**src/rtl/jk_seq_driver.sv**
```systemverilog
// jk_seq_driver: queued J/K command sequencer for a downstream JK flip-flop.
// Commands are buffered, each driven for REP+1 cycles, with Q tracked locally.
module jk_seq_driver #(
    parameter int DEPTH = 4
) (
    input  logic       clk,
    input  logic       rst_n,
    input  logic [1:0] cmd,
    input  logic [3:0] rep,
    input  logic       cmd_valid,
    output logic       cmd_ready,
    output logic       j,
    output logic       k,
    output logic       busy,
    output logic       q_exp
);

    localparam int AW = (DEPTH > 1) ? $clog2(DEPTH) : 1;
    localparam logic [AW:0] FULL_CNT = (AW + 1)'(DEPTH);

    typedef enum logic {
        IDLE  = 1'b0,
        DRIVE = 1'b1
    } state_t;

    typedef struct packed {
        logic [1:0] cmd;
        logic [3:0] rep;
    } entry_t;

    entry_t        mem [DEPTH];
    entry_t        head;
    logic [AW-1:0] wr_ptr;
    logic [AW-1:0] rd_ptr;
    logic [AW:0]   count;
    logic [3:0]    rcnt;
    logic [3:0]    rcnt_nx;
    logic          j_nx;
    logic          k_nx;
    logic          q_nx;
    logic          empty;
    logic          full;
    logic          push;
    logic          pop;
    logic          rcnt_zero;
    state_t        state;
    state_t        state_nx;

    assign empty     = (count == '0);
    assign full      = (count == FULL_CNT);
    assign cmd_ready = rst_n & ~full;
    assign push      = cmd_valid & cmd_ready;
    assign head      = mem[rd_ptr];
    assign rcnt_zero = (rcnt == 4'd0);
    assign busy      = (state == DRIVE);

    // The head leaves the queue when nothing is being driven or the
    // current command is on its last cycle.
    assign pop = ~empty & ((state == IDLE) | rcnt_zero);

    // Command storage; occupancy is tracked by count, so no reset needed.
    always_ff @(posedge clk) begin
        if (push) begin
            mem[wr_ptr] <= '{cmd: cmd, rep: rep};
        end
    end

    // FIFO pointers and occupancy; pointers wrap naturally at DEPTH.
    always_ff @(posedge clk or negedge rst_n) begin
        if (!rst_n) begin
            wr_ptr <= '0;
            rd_ptr <= '0;
            count  <= '0;
        end else begin
            if (push) begin
                wr_ptr <= wr_ptr + 1'b1;
            end
            if (pop) begin
                rd_ptr <= rd_ptr + 1'b1;
            end
            unique case ({push, pop})
                2'b10:   count <= count + 1'b1;
                2'b01:   count <= count - 1'b1;
                default: count <= count;
            endcase
        end
    end

    // FSM state register.
    always_ff @(posedge clk or negedge rst_n) begin
        if (!rst_n) begin
            state <= IDLE;
        end else begin
            state <= state_nx;
        end
    end

    // FSM next-state: leave IDLE on any queued entry, return when drained.
    always_comb begin
        state_nx = state;
        unique case (state)
            IDLE: begin
                if (!empty) begin
                    state_nx = DRIVE;
                end
            end
            DRIVE: begin
                if (rcnt_zero && empty) begin
                    state_nx = IDLE;
                end
            end
            default: state_nx = IDLE;
        endcase
    end

    // FSM outputs: next J/K drive and remaining-cycle count.
    always_comb begin
        j_nx    = j;
        k_nx    = k;
        rcnt_nx = rcnt;
        unique case (1'b1)
            pop: begin
                j_nx    = head.cmd[1];
                k_nx    = head.cmd[0];
                rcnt_nx = head.rep;
            end
            (busy && !rcnt_zero): begin
                rcnt_nx = rcnt - 4'd1;
            end
            default: begin
                j_nx    = 1'b0;
                k_nx    = 1'b0;
                rcnt_nx = 4'd0;
            end
        endcase
    end

    // Expected flip-flop response to the J/K currently on the wires.
    always_comb begin
        q_nx = q_exp;
        unique case ({j, k})
            2'b01:   q_nx = 1'b0;
            2'b10:   q_nx = 1'b1;
            2'b11:   q_nx = ~q_exp;
            default: q_nx = q_exp;
        endcase
    end

    // Registered drive, repeat counter and Q model.
    always_ff @(posedge clk or negedge rst_n) begin
        if (!rst_n) begin
            j     <= 1'b0;
            k     <= 1'b0;
            rcnt  <= 4'd0;
            q_exp <= 1'b0;
        end else begin
            j     <= j_nx;
            k     <= k_nx;
            rcnt  <= rcnt_nx;
            q_exp <= q_nx;
        end
    end

endmodule

```
**config.mk**
```make
export PLATFORM = ihp-sg13g2
export DESIGN_NAME = jk_seq_driver
export DESIGN_NICKNAME = d
export VERILOG_FILES = /design/src/rtl/jk_seq_driver.sv
export SDC_FILE = /design/constraint.sdc
export NUM_CORES = 1
export LEC_CHECK = 0
export BUFFER_PORTS_ARGS = -buffer_cell sg13g2_buf_2
export CAP_MARGIN = 40
export CORE_AREA = 20 20 94 97
export CTS_CLUSTER_DIAMETER = 120
export CTS_CLUSTER_SIZE = 5
export DETAILED_ROUTE_END_ITERATION = 16
export DIE_AREA = 0 0 114 117
export GPL_TIMING_DRIVEN = 1
export PLACE_DENSITY = 0.85
export SLEW_MARGIN = 0
export SYNTH_ARGS = -nofsm -noshare
export SYNTH_HDL_FRONTEND = slang
export SYNTH_SLANG_ARGS = --single-unit
```
**constraint.sdc**
```tcl
create_clock -name clk -period 1.8 [get_ports clk]
set_clock_uncertainty 0.15 [all_clocks]
set_input_delay 0.09 -clock clk [delete_from_list [all_inputs] [get_ports clk]]
set_output_delay 0.09 -clock clk [all_outputs]
set_load 0.01 [all_outputs]
```
==> results.yml, run 1 <==
outcome:
  status: "finished clean"
detailed_routing:
  wl_metal3_mm: 2.03
  drtIter0Drc: 60
  drt_first_pass_iters: 4
  ant_nets: 0
  metal2_length_mm: 2.79
  via_per_inst: 6.18
  remaining_drc_errors: 0
  avgRoutedWirePerCell_um: 25.3
  wl_metal4_um: 156
  via_count: 1217
  wirelength_mm: 4.98
critical_path:
  crit_slowest_cell: "nand3b_1"
  critPathRequiredTime_ns: 1.75
  worstReg2RegStart: "count[1]"
  crit_path_end_kind: "register"
  cpPeakStageDelay_ns: 0.39
  reg2reg_to: "mem[1][3]"
  worstSetupPathType: "in2reg"
  path_cells: "dlygate4sd3_1 > buf_2 > nand2_1 > a21oi_2 > nand3b_1 > mux2_1"
  path_max_fanout: 7
  rr_worst_depth: 4
  critPathLaunchType: "input port"
  r2r_setup_slack_ns: 0.46
  arrival_ns: 1.41
synthesis:
  synth.largest_area_cell: "dfrbpq_1"
  seq_area_frac_synth: 0.573
  yosysUniqueCellTypes: 31
  synth_warnings: 1
  synthCells: 145
  synth_area_leaders: "dfrbpq_1, mux2_1, mux4_1, o21ai_1, nand2_1"
  synth_top_area_share: 0.573
  synth_seq_cells: 39
  synthesis.area_um2: 3330
  avgSynthCellArea_um2: 23.0
placement:
  io_buffers: 13
  place_congestion: 0.473
  pre_cts_ws_ns: 0.452
  hpwl_mm: 3.66
power_and_ir_drop:
  internal_power_w: 0.00242
  p_sw_w: 0.000735
  sw_frac_of_total: 0.233
  p_per_area_nw_per_um2: 821
  ir_drop_mv: 4.25
  pwr-share-seq: 0.628
  power_frac_clock: 0.119
  p_leak_nw: 114
  combPwrFrac: 0.253
cts:
  post_cts_resized: 0
  clk_path_buf_depth: 2
  cts_sinks: 39
  clk_latency_ns: 0.22
  htreeDepth: 3
  cts_made_buffers: 9
  cts_tree: "done"
  cts.reportedPaths.clkPinSlew_ns: 0.04
  root_buffer: "buf_4"
sta:
  rsz0062_at_grt: "no"
  final.setup.tns_ns: 0
  min_period_ns: 1.46
  layout_setup_ws_ns: 0.337
  hold_ws_ns: 0.0322
  drv_fanout: 0
  max_freq_mhz: 683
  period_share: 0.813
  maxSlewHeadroom: 0.830
  finalMaxSlewViolations: 0
  setup_viol: 0
  worst_pin_slew_ns: 0.426
  hold_viol_final: 0
floorplanning:
  die_y_um: 117
  pin_count: 14
  fp-row-count: 19
  core_um2: 5270
  dieArea_um2: 13300
  initial_core_util: 0.632
  die_w_um: 114
  nWellTaps: 0
min_path:
  min_path_cells: 4
  min_from: "cmd_valid"
  min_to: "wr_ptr[0]"
  worstHoldPathType: "in2reg"
finish:
  final_common_cell: "dfrbpq_1"
  post_route_cells_drive_above_1_share: 0.147
  final_cell_mix: "dfrbpq_1, mux2_1, tiehi, buf_2"
  num-nets-final: 207
  postLayoutCoreUtil: 0.728
  area_growth_syn_to_layout_pct: 15.1
  n_antenna_cell: 0
grt:
  grt_util_all_layers: 0.0558
  grt_overflow: 0
  grt_max_degree: 9
  grt_pass1_vias: 1194
  antenna_found_initial: 0
  grt_pass1_wl_mm: 7.84
run:
  drv_cap: 0
-- metal layers --
metal   track usage  part of all wire
Metal2        0.148              0.56
Metal3       0.0821              0.41
Metal4            0             0.031
Metal5            0                 0
-- synth_stat cells (all sizes together) --
library cell / n
nand3: 2
nor3: 5
nor2b: 2
tiehi: 1
a21oi: 6
mux4: 6
buf: 8
a22oi: 1
nor2: 4
and3: 1
nor4: 1
nand4: 1
or4: 1
inv: 7
mux2: 26
a21o: 1
xnor2: 3
nand2: 12
nand3b: 1
and2: 2
dfrbpq: 39
xor2: 2
a221oi: 2
o21ai: 11
-- worst max path at each step --
stage | start | endpoint | slack [ns] | cells after the start
2_1_floorplan | count[0] | mem[0][0] | 0.71 | 5
3_3_place_gp | count[1] | mem[1][3] | 0.53 | 4
3_5_place_dp | count[1] | mem[1][3] | 0.45 | 4
4_1_cts | rst_n | mem[1][3] | 0.33 | 6
5_1_grt | rst_n | mem[1][3] | 0.25 | 6
6_report | rst_n | mem[1][3] | 0.34 | 6
-- worst max-delay path: cells and delay by family --
family / cells / cell delay [ns]
buffers and inverters: 2 / 0.45
muxes: 1 / 0.22
AOI/OAI and AO/OA: 1 / 0.13
and+or+nand+nor: 2 / 0.51
-- power groups by stage --
stage / logic (W) / clock network (W) / registers, W
after floorplan: 0.000705 / 0 / 0.00188
after global placement: 0.000752 / 0 / 0.00197
after detailed placement: 0.000783 / 0 / 0.00199
after CTS: 0.000799 / 0.000385 / 0.00198
after global routing: 0.000874 / 0.000418 / 0.00201
final: 0.000797 / 0.000375 / 0.00198
-- timing repair --
item / 4_1_cts / 5_1_grt
hold endpoints to repair: 25 / 0
setup buffers: 0 / 0
hold buffers: 7 / 0
-- area by class of cell --
cell class,instances,area (um2)
multi-input cells,90,1300
fillers,228,1440
flip-flops and latches,39,1910
clock buffers,9,131
tie cells,24,174
clock inverters,1,5.44
repair buffers,27,283
inverters,7,38.1
-- cells by family after synthesis --
| logic type | share of synthesized area |
|---|---|
| flip-flops | 0.573 |
| multiplexers | 0.211 |
| AND/OR/NAND/NOR | 0.0909 |
| AO/OA/AOI/OAI | 0.0653 |
| buffers and inverters | 0.0365 |
| XOR/XNOR | 0.0218 |
| other | 0.00218 |
-- through the flow --
stage               total power (W)  cells  area (um2)
finish                      0.00315    197        3840
global route                0.00330    197        3840
CTS                         0.00316    197        3840
detailed placement          0.00278    180        3590
global placement            0.00273    180        3590
floorplan                   0.00258    168        3500
-- state kept, by name, summed over array words and instances, names as in the netlist --
| name | count |
|---|---|
| rd_ptr | 2 |
| count | 3 |
| rcnt | 4 |
| q_exp | 1 |
| wr_ptr | 2 |
| k | 1 |
| mem | 24 |
| busy | 1 |
| j | 1 |
No activity file was read; power rests on OpenSTA's default activity.
==> inputs of run 2 (changes only) <==
Settings changed: CORE_AREA 20 20 94 97 to 20 20 101 104, DIE_AREA 0 0 114 117 to 0 0 121 124, PLACE_DENSITY 0.85 to 0.75.
Clock period 1.8 ns to 1.24 ns, I/O delays scaled along.
==> run 2 against run 1 <==
Worst hold slack better by 0.081 ns; total power up 48%; sequential cell count unchanged; first-iteration DRC count down 27%; clock power up 43%; setup slack worse by 0.30 ns; critical endpoint is now rcnt[1].
==> results.yml, run 2 (same netlist as run 1, synthesis figures left out) <==
finish:
  post_route_cells_drive_above_1_share: 0.171
  n_fill_cell: 319
  final_cell_mix: "dfrbpq_1, mux2_1, tiehi, buf_2, buf_1"
  num-nets-final: 220
  area_growth_syn_to_layout_pct: 18.9
  largest-register: "mem"
  seqCellArea_um2: 1910
  final_common_cell: "dfrbpq_1"
  n_antenna_cell: 0
  multi_input_area_um2: 1300
  largest_reg_flops: 24
  top_regs: "mem x24, rcnt x4, count x3"
placement:
  io_buffers: 13
  place_congestion: 0.473
  hpwl_mm: 3.71
  pre_cts_ws_ns: -0.0310
power_and_ir_drop:
  sw_frac_of_total: 0.234
  ir_drop_mv: 6.35
  p_per_area_nw_per_um2: 1180
  p_leak_nw: 176
  pwr-share-seq: 0.609
  combPwrFrac: 0.276
  p_sw_w: 0.00109
  internal_power_w: 0.00358
  power_frac_clock: 0.115
sta:
  max_freq_mhz: 834
  hold_viol_final: 0
  layout_setup_ws_ns: 0.0415
  hold_ws_ns: 0.113
  worst_pin_slew_ns: 0.276
  min_period_ns: 1.20
  period_share: 0.966
  drv_fanout: 0
  setup_viol: 0
  finalMaxSlewViolations: 0
  maxSlewHeadroom: 0.890
floorplanning:
  pin_count: 14
  fp-row-count: 21
  die_w_um: 121
  dieArea_um2: 15000
  nWellTaps: 0
  die_y_um: 124
  initial_core_util: 0.521
  core_um2: 6400
critical_path:
  critPathRequiredTime_ns: 1.18
  arrival_ns: 1.13
  r2r_setup_slack_ns: 0.04
  worstSetupPathType: "reg2reg"
  crit_path_end_kind: "register"
  rr_worst_depth: 5
  worstReg2RegStart: "rcnt[0]"
  path_max_fanout: 7
  reg2reg_to: "rcnt[1]"
  critPathLaunchType: "register"
outcome:
  status: "finished clean"
run:
  drv_cap: 0
cts:
  cts_sinks: 39
  cts_tree: "done"
  cts.reportedPaths.clkPinSlew_ns: 0.04
  cts_made_buffers: 9
  clk_path_buf_depth: 2
  root_buffer: "buf_4"
  clk_latency_ns: 0.22
  htreeDepth: 3
grt:
  grt_util_all_layers: 0.0491
  grt_overflow: 0
  grt_pass1_wl_mm: 8.04
  grt_pass1_vias: 1291
  grt_max_degree: 9
  antenna_found_initial: 0
detailed_routing:
  avgRoutedWirePerCell_um: 24.9
  via_count: 1257
  ant_nets: 0
  wirelength_mm: 5.24
  via_per_inst: 5.99
  drtIter0Drc: 44
  drt_first_pass_iters: 4
  remaining_drc_errors: 0
min_path:
  worstHoldPathType: "in2async"
run 2: stage by stage:
| step | util | area [um2] | TNS, ns | instances | power, W |
|---|---|---|---|---|---|
| after floorplan | - | 3500 | 0 | 168 | 0.00375 |
| after global placement | 0.564 | 3610 | -0.0348 | 183 | 0.00399 |
| after detailed placement | 0.564 | 3610 | -0.266 | 183 | 0.00405 |
| after CTS | 0.609 | 3900 | 0 | 203 | 0.00461 |
| after global routing | 0.620 | 3970 | -0.0229 | 210 | 0.00489 |
| final | 0.620 | 3970 | 0 | 210 | 0.00467 |
run 2: timing repair:
item	4_1_cts	5_1_grt
gates resized for setup	0	2
pin swaps	2	2
hold endpoints to repair	25	0
setup buffers	3	7
hold buffers	7	0
setup endpoints to repair	12	13
run 2: worst max path at each step:
stage             start         to  slack, ns  cells past startpoint
2_1_floorplan  count[0]  mem[0][0]       0.15                      5
5_1_grt         rcnt[0]    rcnt[1]      -0.02                      5
4_1_cts        count[0]  rd_ptr[1]       0.02                      5
3_5_place_dp   count[0]  mem[2][0]      -0.03                      4
3_3_place_gp   count[0]  mem[3][4]     -0.008                      4
6_report        rcnt[0]    rcnt[1]       0.04                      5
run 2: routing by layer:
| metal | GRT usage | wire length (um) | part of all wire |
|---|---|---|---|
| Metal5 | 0 | 0 | 0 |
| Metal4 | 0 | 36 | 0.0069 |
| Metal3 | 0.0744 | 2120 | 0.40 |
| Metal2 | 0.128 | 3080 | 0.59 |
run 2: worst max-delay path, cell delays in order (launching register included):
cell,delay (ns)
dfrbpq_1,0.24
or4_1,0.28
a21oi_2,0.17
buf_1,0.11
nand2_1,0.06
o21ai_1,0.05
run 2: power groups by stage:
stage                     registers, W  clock network (W)  logic, W
after floorplan                0.00273                  0   0.00102
after global placement         0.00284                  0   0.00114
after detailed placement       0.00287                  0   0.00118
after CTS                      0.00285           0.000548   0.00121
after global routing           0.00290           0.000594   0.00140
final                          0.00284           0.000538   0.00129
run 2: cell type report:
type | instances | share of cell area
clock buffers | 9 | 0.0329
tie cells | 24 | 0.0439
flip-flops and latches | 39 | 0.482
clock inverters | 1 | 0.00137
multi-input cells | 90 | 0.328
repair buffers | 40 | 0.102
inverters | 7 | 0.00961
==> inputs of run 3 (changes only) <==
Settings changed: BUFFER_PORTS_ARGS -buffer_cell sg13g2_buf_2 to unset, CORE_AREA 20 20 101 104 to 20 20 93 96, DIE_AREA 0 0 121 124 to 0 0 113 116, DONT_BUFFER_PORTS set to 1, PLACE_DENSITY 0.75 to 0.84, SETUP_SLACK_MARGIN set to 0.15.
Clock period 1.24 ns to 1.5 ns, I/O delays scaled along.
==> run 3 against run 2 <==
Core utilization increased by 10 points; combinational power decreased by 27%; total power decreased by 20%; sequential power decreased by 16%; worst hold slack got worse by 0.10 ns; final area decreased by 5.4%; via count decreased by 5.5%; wire length decreased by 5.0%; clock-buffer cell count unchanged; global-route usage increased by 0.51 points; critical endpoint is now mem[1][3]; largest cell class unchanged.
==> results.yml, run 3 (same netlist as run 1, synthesis figures left out) <==
cts:
  cts_sinks: 39
  clk_latency_ns: 0.22
  cts_tree: "done"
  cts.reportedPaths.clkPinSlew_ns: 0.04
  root_buffer: "buf_4"
  post_cts_resized: 0
  htreeDepth: 3
  cts_made_buffers: 9
  clk_path_buf_depth: 2
finish:
  area_growth_syn_to_layout_pct: 12.5
  n_antenna_cell: 0
  final_cell_mix: "dfrbpq_1, mux2_1, tiehi"
  final_common_cell: "dfrbpq_1"
  post_route_cells_drive_above_1_share: 0.0973
  largest-register: "mem"
  top_regs: "mem x24, rcnt x4, count x3"
  postLayoutCoreUtil: 0.720
  largest_reg_flops: 24
  n_fill_cell: 216
  num-nets-final: 195
  seqCellArea_um2: 1910
  multi_input_area_um2: 1300
power_and_ir_drop:
  power_frac_clock: 0.118
  ir_drop_mv: 5.54
  internal_power_w: 0.00288
  p_sw_w: 0.000875
  combPwrFrac: 0.249
  pwr-share-seq: 0.633
  sw_frac_of_total: 0.233
  p_leak_nw: 118
  p_per_area_nw_per_um2: 1000
grt:
  grt_max_degree: 16
  grt_pass1_wl_mm: 7.57
  grt_pass1_vias: 1227
  grt_overflow: 0
  grt_util_all_layers: 0.0542
  antenna_found_initial: 0
critical_path:
  cp_num_buf_inv: 0
  cp_top_family: "simple AND/OR/NAND/NOR gates"
  path_cells: "nor2_2 > a21oi_2 > nand3b_1 > mux2_1"
  path_max_fanout: 7
  cpPeakStageDelay_ns: 0.37
  arrival_ns: 1.25
  crit_path_end_kind: "register"
  critPathRequiredTime_ns: 1.46
  critPathLaunchType: "register"
  worstSetupPathType: "reg2reg"
  crit_slowest_cell: "nand3b_1"
sta:
  max_freq_mhz: 771
  drv_fanout: 0
  maxSlewHeadroom: 0.840
  worst_pin_slew_ns: 0.400
  finalMaxSlewViolations: 0
  min_period_ns: 1.30
  hold_viol_final: 0
  rsz0062_at_grt: "no"
  setup_viol: 0
  period_share: 0.865
  final.setup.tns_ns: 0
detailed_routing:
  via_count: 1188
  metal2_length_mm: 2.71
  avgRoutedWirePerCell_um: 26.9
  wl_metal3_mm: 2.19
  via_per_inst: 6.42
  wl_metal4_um: 84
  remaining_drc_errors: 0
  wirelength_mm: 4.98
  drtIter0Drc: 65
  drt_first_pass_iters: 4
  ant_nets: 0
floorplanning:
  die_y_um: 116
  nWellTaps: 0
  die_w_um: 113
  dieArea_um2: 13100
  initial_core_util: 0.641
  pin_count: 14
  fp-row-count: 19
  core_um2: 5210
placement:
  io_buffers: 0
  place_congestion: 0.468
  hpwl_mm: 3.53
min_path:
  worstHoldPathType: "in2reg"
run:
  drv_cap: 0
outcome:
  status: "finished clean"
-- run 3: cell type report --
class	count	share of cell area
multi-input cells	90	0.345
clock buffers	9	0.0348
flip-flops and latches	39	0.509
tie cells	24	0.0464
inverters	7	0.0102
clock inverters	1	0.00145
repair buffers	15	0.0522
-- run 3: what timing repair did --
action | 4_1_cts | 5_1_grt
endpoints found under the hold margin | 40 | 0
hold buffers | 8 | 0
endpoints found under the setup margin | 0 | 12
setup buffers | 0 | 2
-- run 3: metrics by stage --
| step | cells | cell area [um2] | worst slack, ns | hold slack [ns] | power [W] |
|---|---|---|---|---|---|
| finish | 185 | 3750 | 0.203 | 0.0119 | 0.00376 |
| global route | 185 | 3750 | 0.160 | 0.0185 | 0.00392 |
| CTS | 181 | 3710 | 0.165 | 0.00459 | 0.00376 |
| detailed placement | 163 | 3440 | 0.166 | 0.0307 | 0.00329 |
| global placement | 163 | 3440 | 0.198 | 0.0299 | 0.00323 |
| floorplan | 168 | 3500 | 0.410 | 0.0220 | 0.00310 |
-- run 3: layer usage --
layer   vias up  track usage  share of wire
Metal3       23       0.0786           0.44
Metal4        0            0          0.017
Metal5        -            0              0
Metal1      607            -              -
Metal2      558        0.145           0.54
-- run 3: path summary, 6_finish.rpt --
| path | from | end | slack (ns) | depth (start not counted) |
|---|---|---|---|---|
| setup / recovery | count[1] | mem[1][3] | 0.20 | 4 |
| hold / removal | rst_n | count[2] | 0.01 | 3 |
| setup reg to reg | count[1] | mem[1][3] | 0.20 | 4 |
| hold reg to reg | mem[3][2] | mem[3][2] | 0.17 | 1 |
| max in group asynchronous | rst_n | rd_ptr[1] | 0.74 | 2 |
| min in group asynchronous | rst_n | count[2] | 0.42 | 2 |
-- run 3: tightest hold or removal path: cells and delay by family --
| kind | cells | cell delay (ns) |
|---|---|---|
| AO/OA/AOI/OAI | 1 | 0.11 |
| AND/OR/NAND/NOR | 2 | 0.13 |
-- run 3: power by group through the flow --
stage	Combinational, W	Clock, W	Sequential [W]
6_report	0.000936	0.000443	0.00238
5_1_grt	0.00101	0.000487	0.00242
4_1_cts	0.000927	0.000452	0.00238
3_5_place_dp	0.000894	0	0.00240
3_3_place_gp	0.000853	0	0.00238
2_1_floorplan	0.000846	0	0.00226
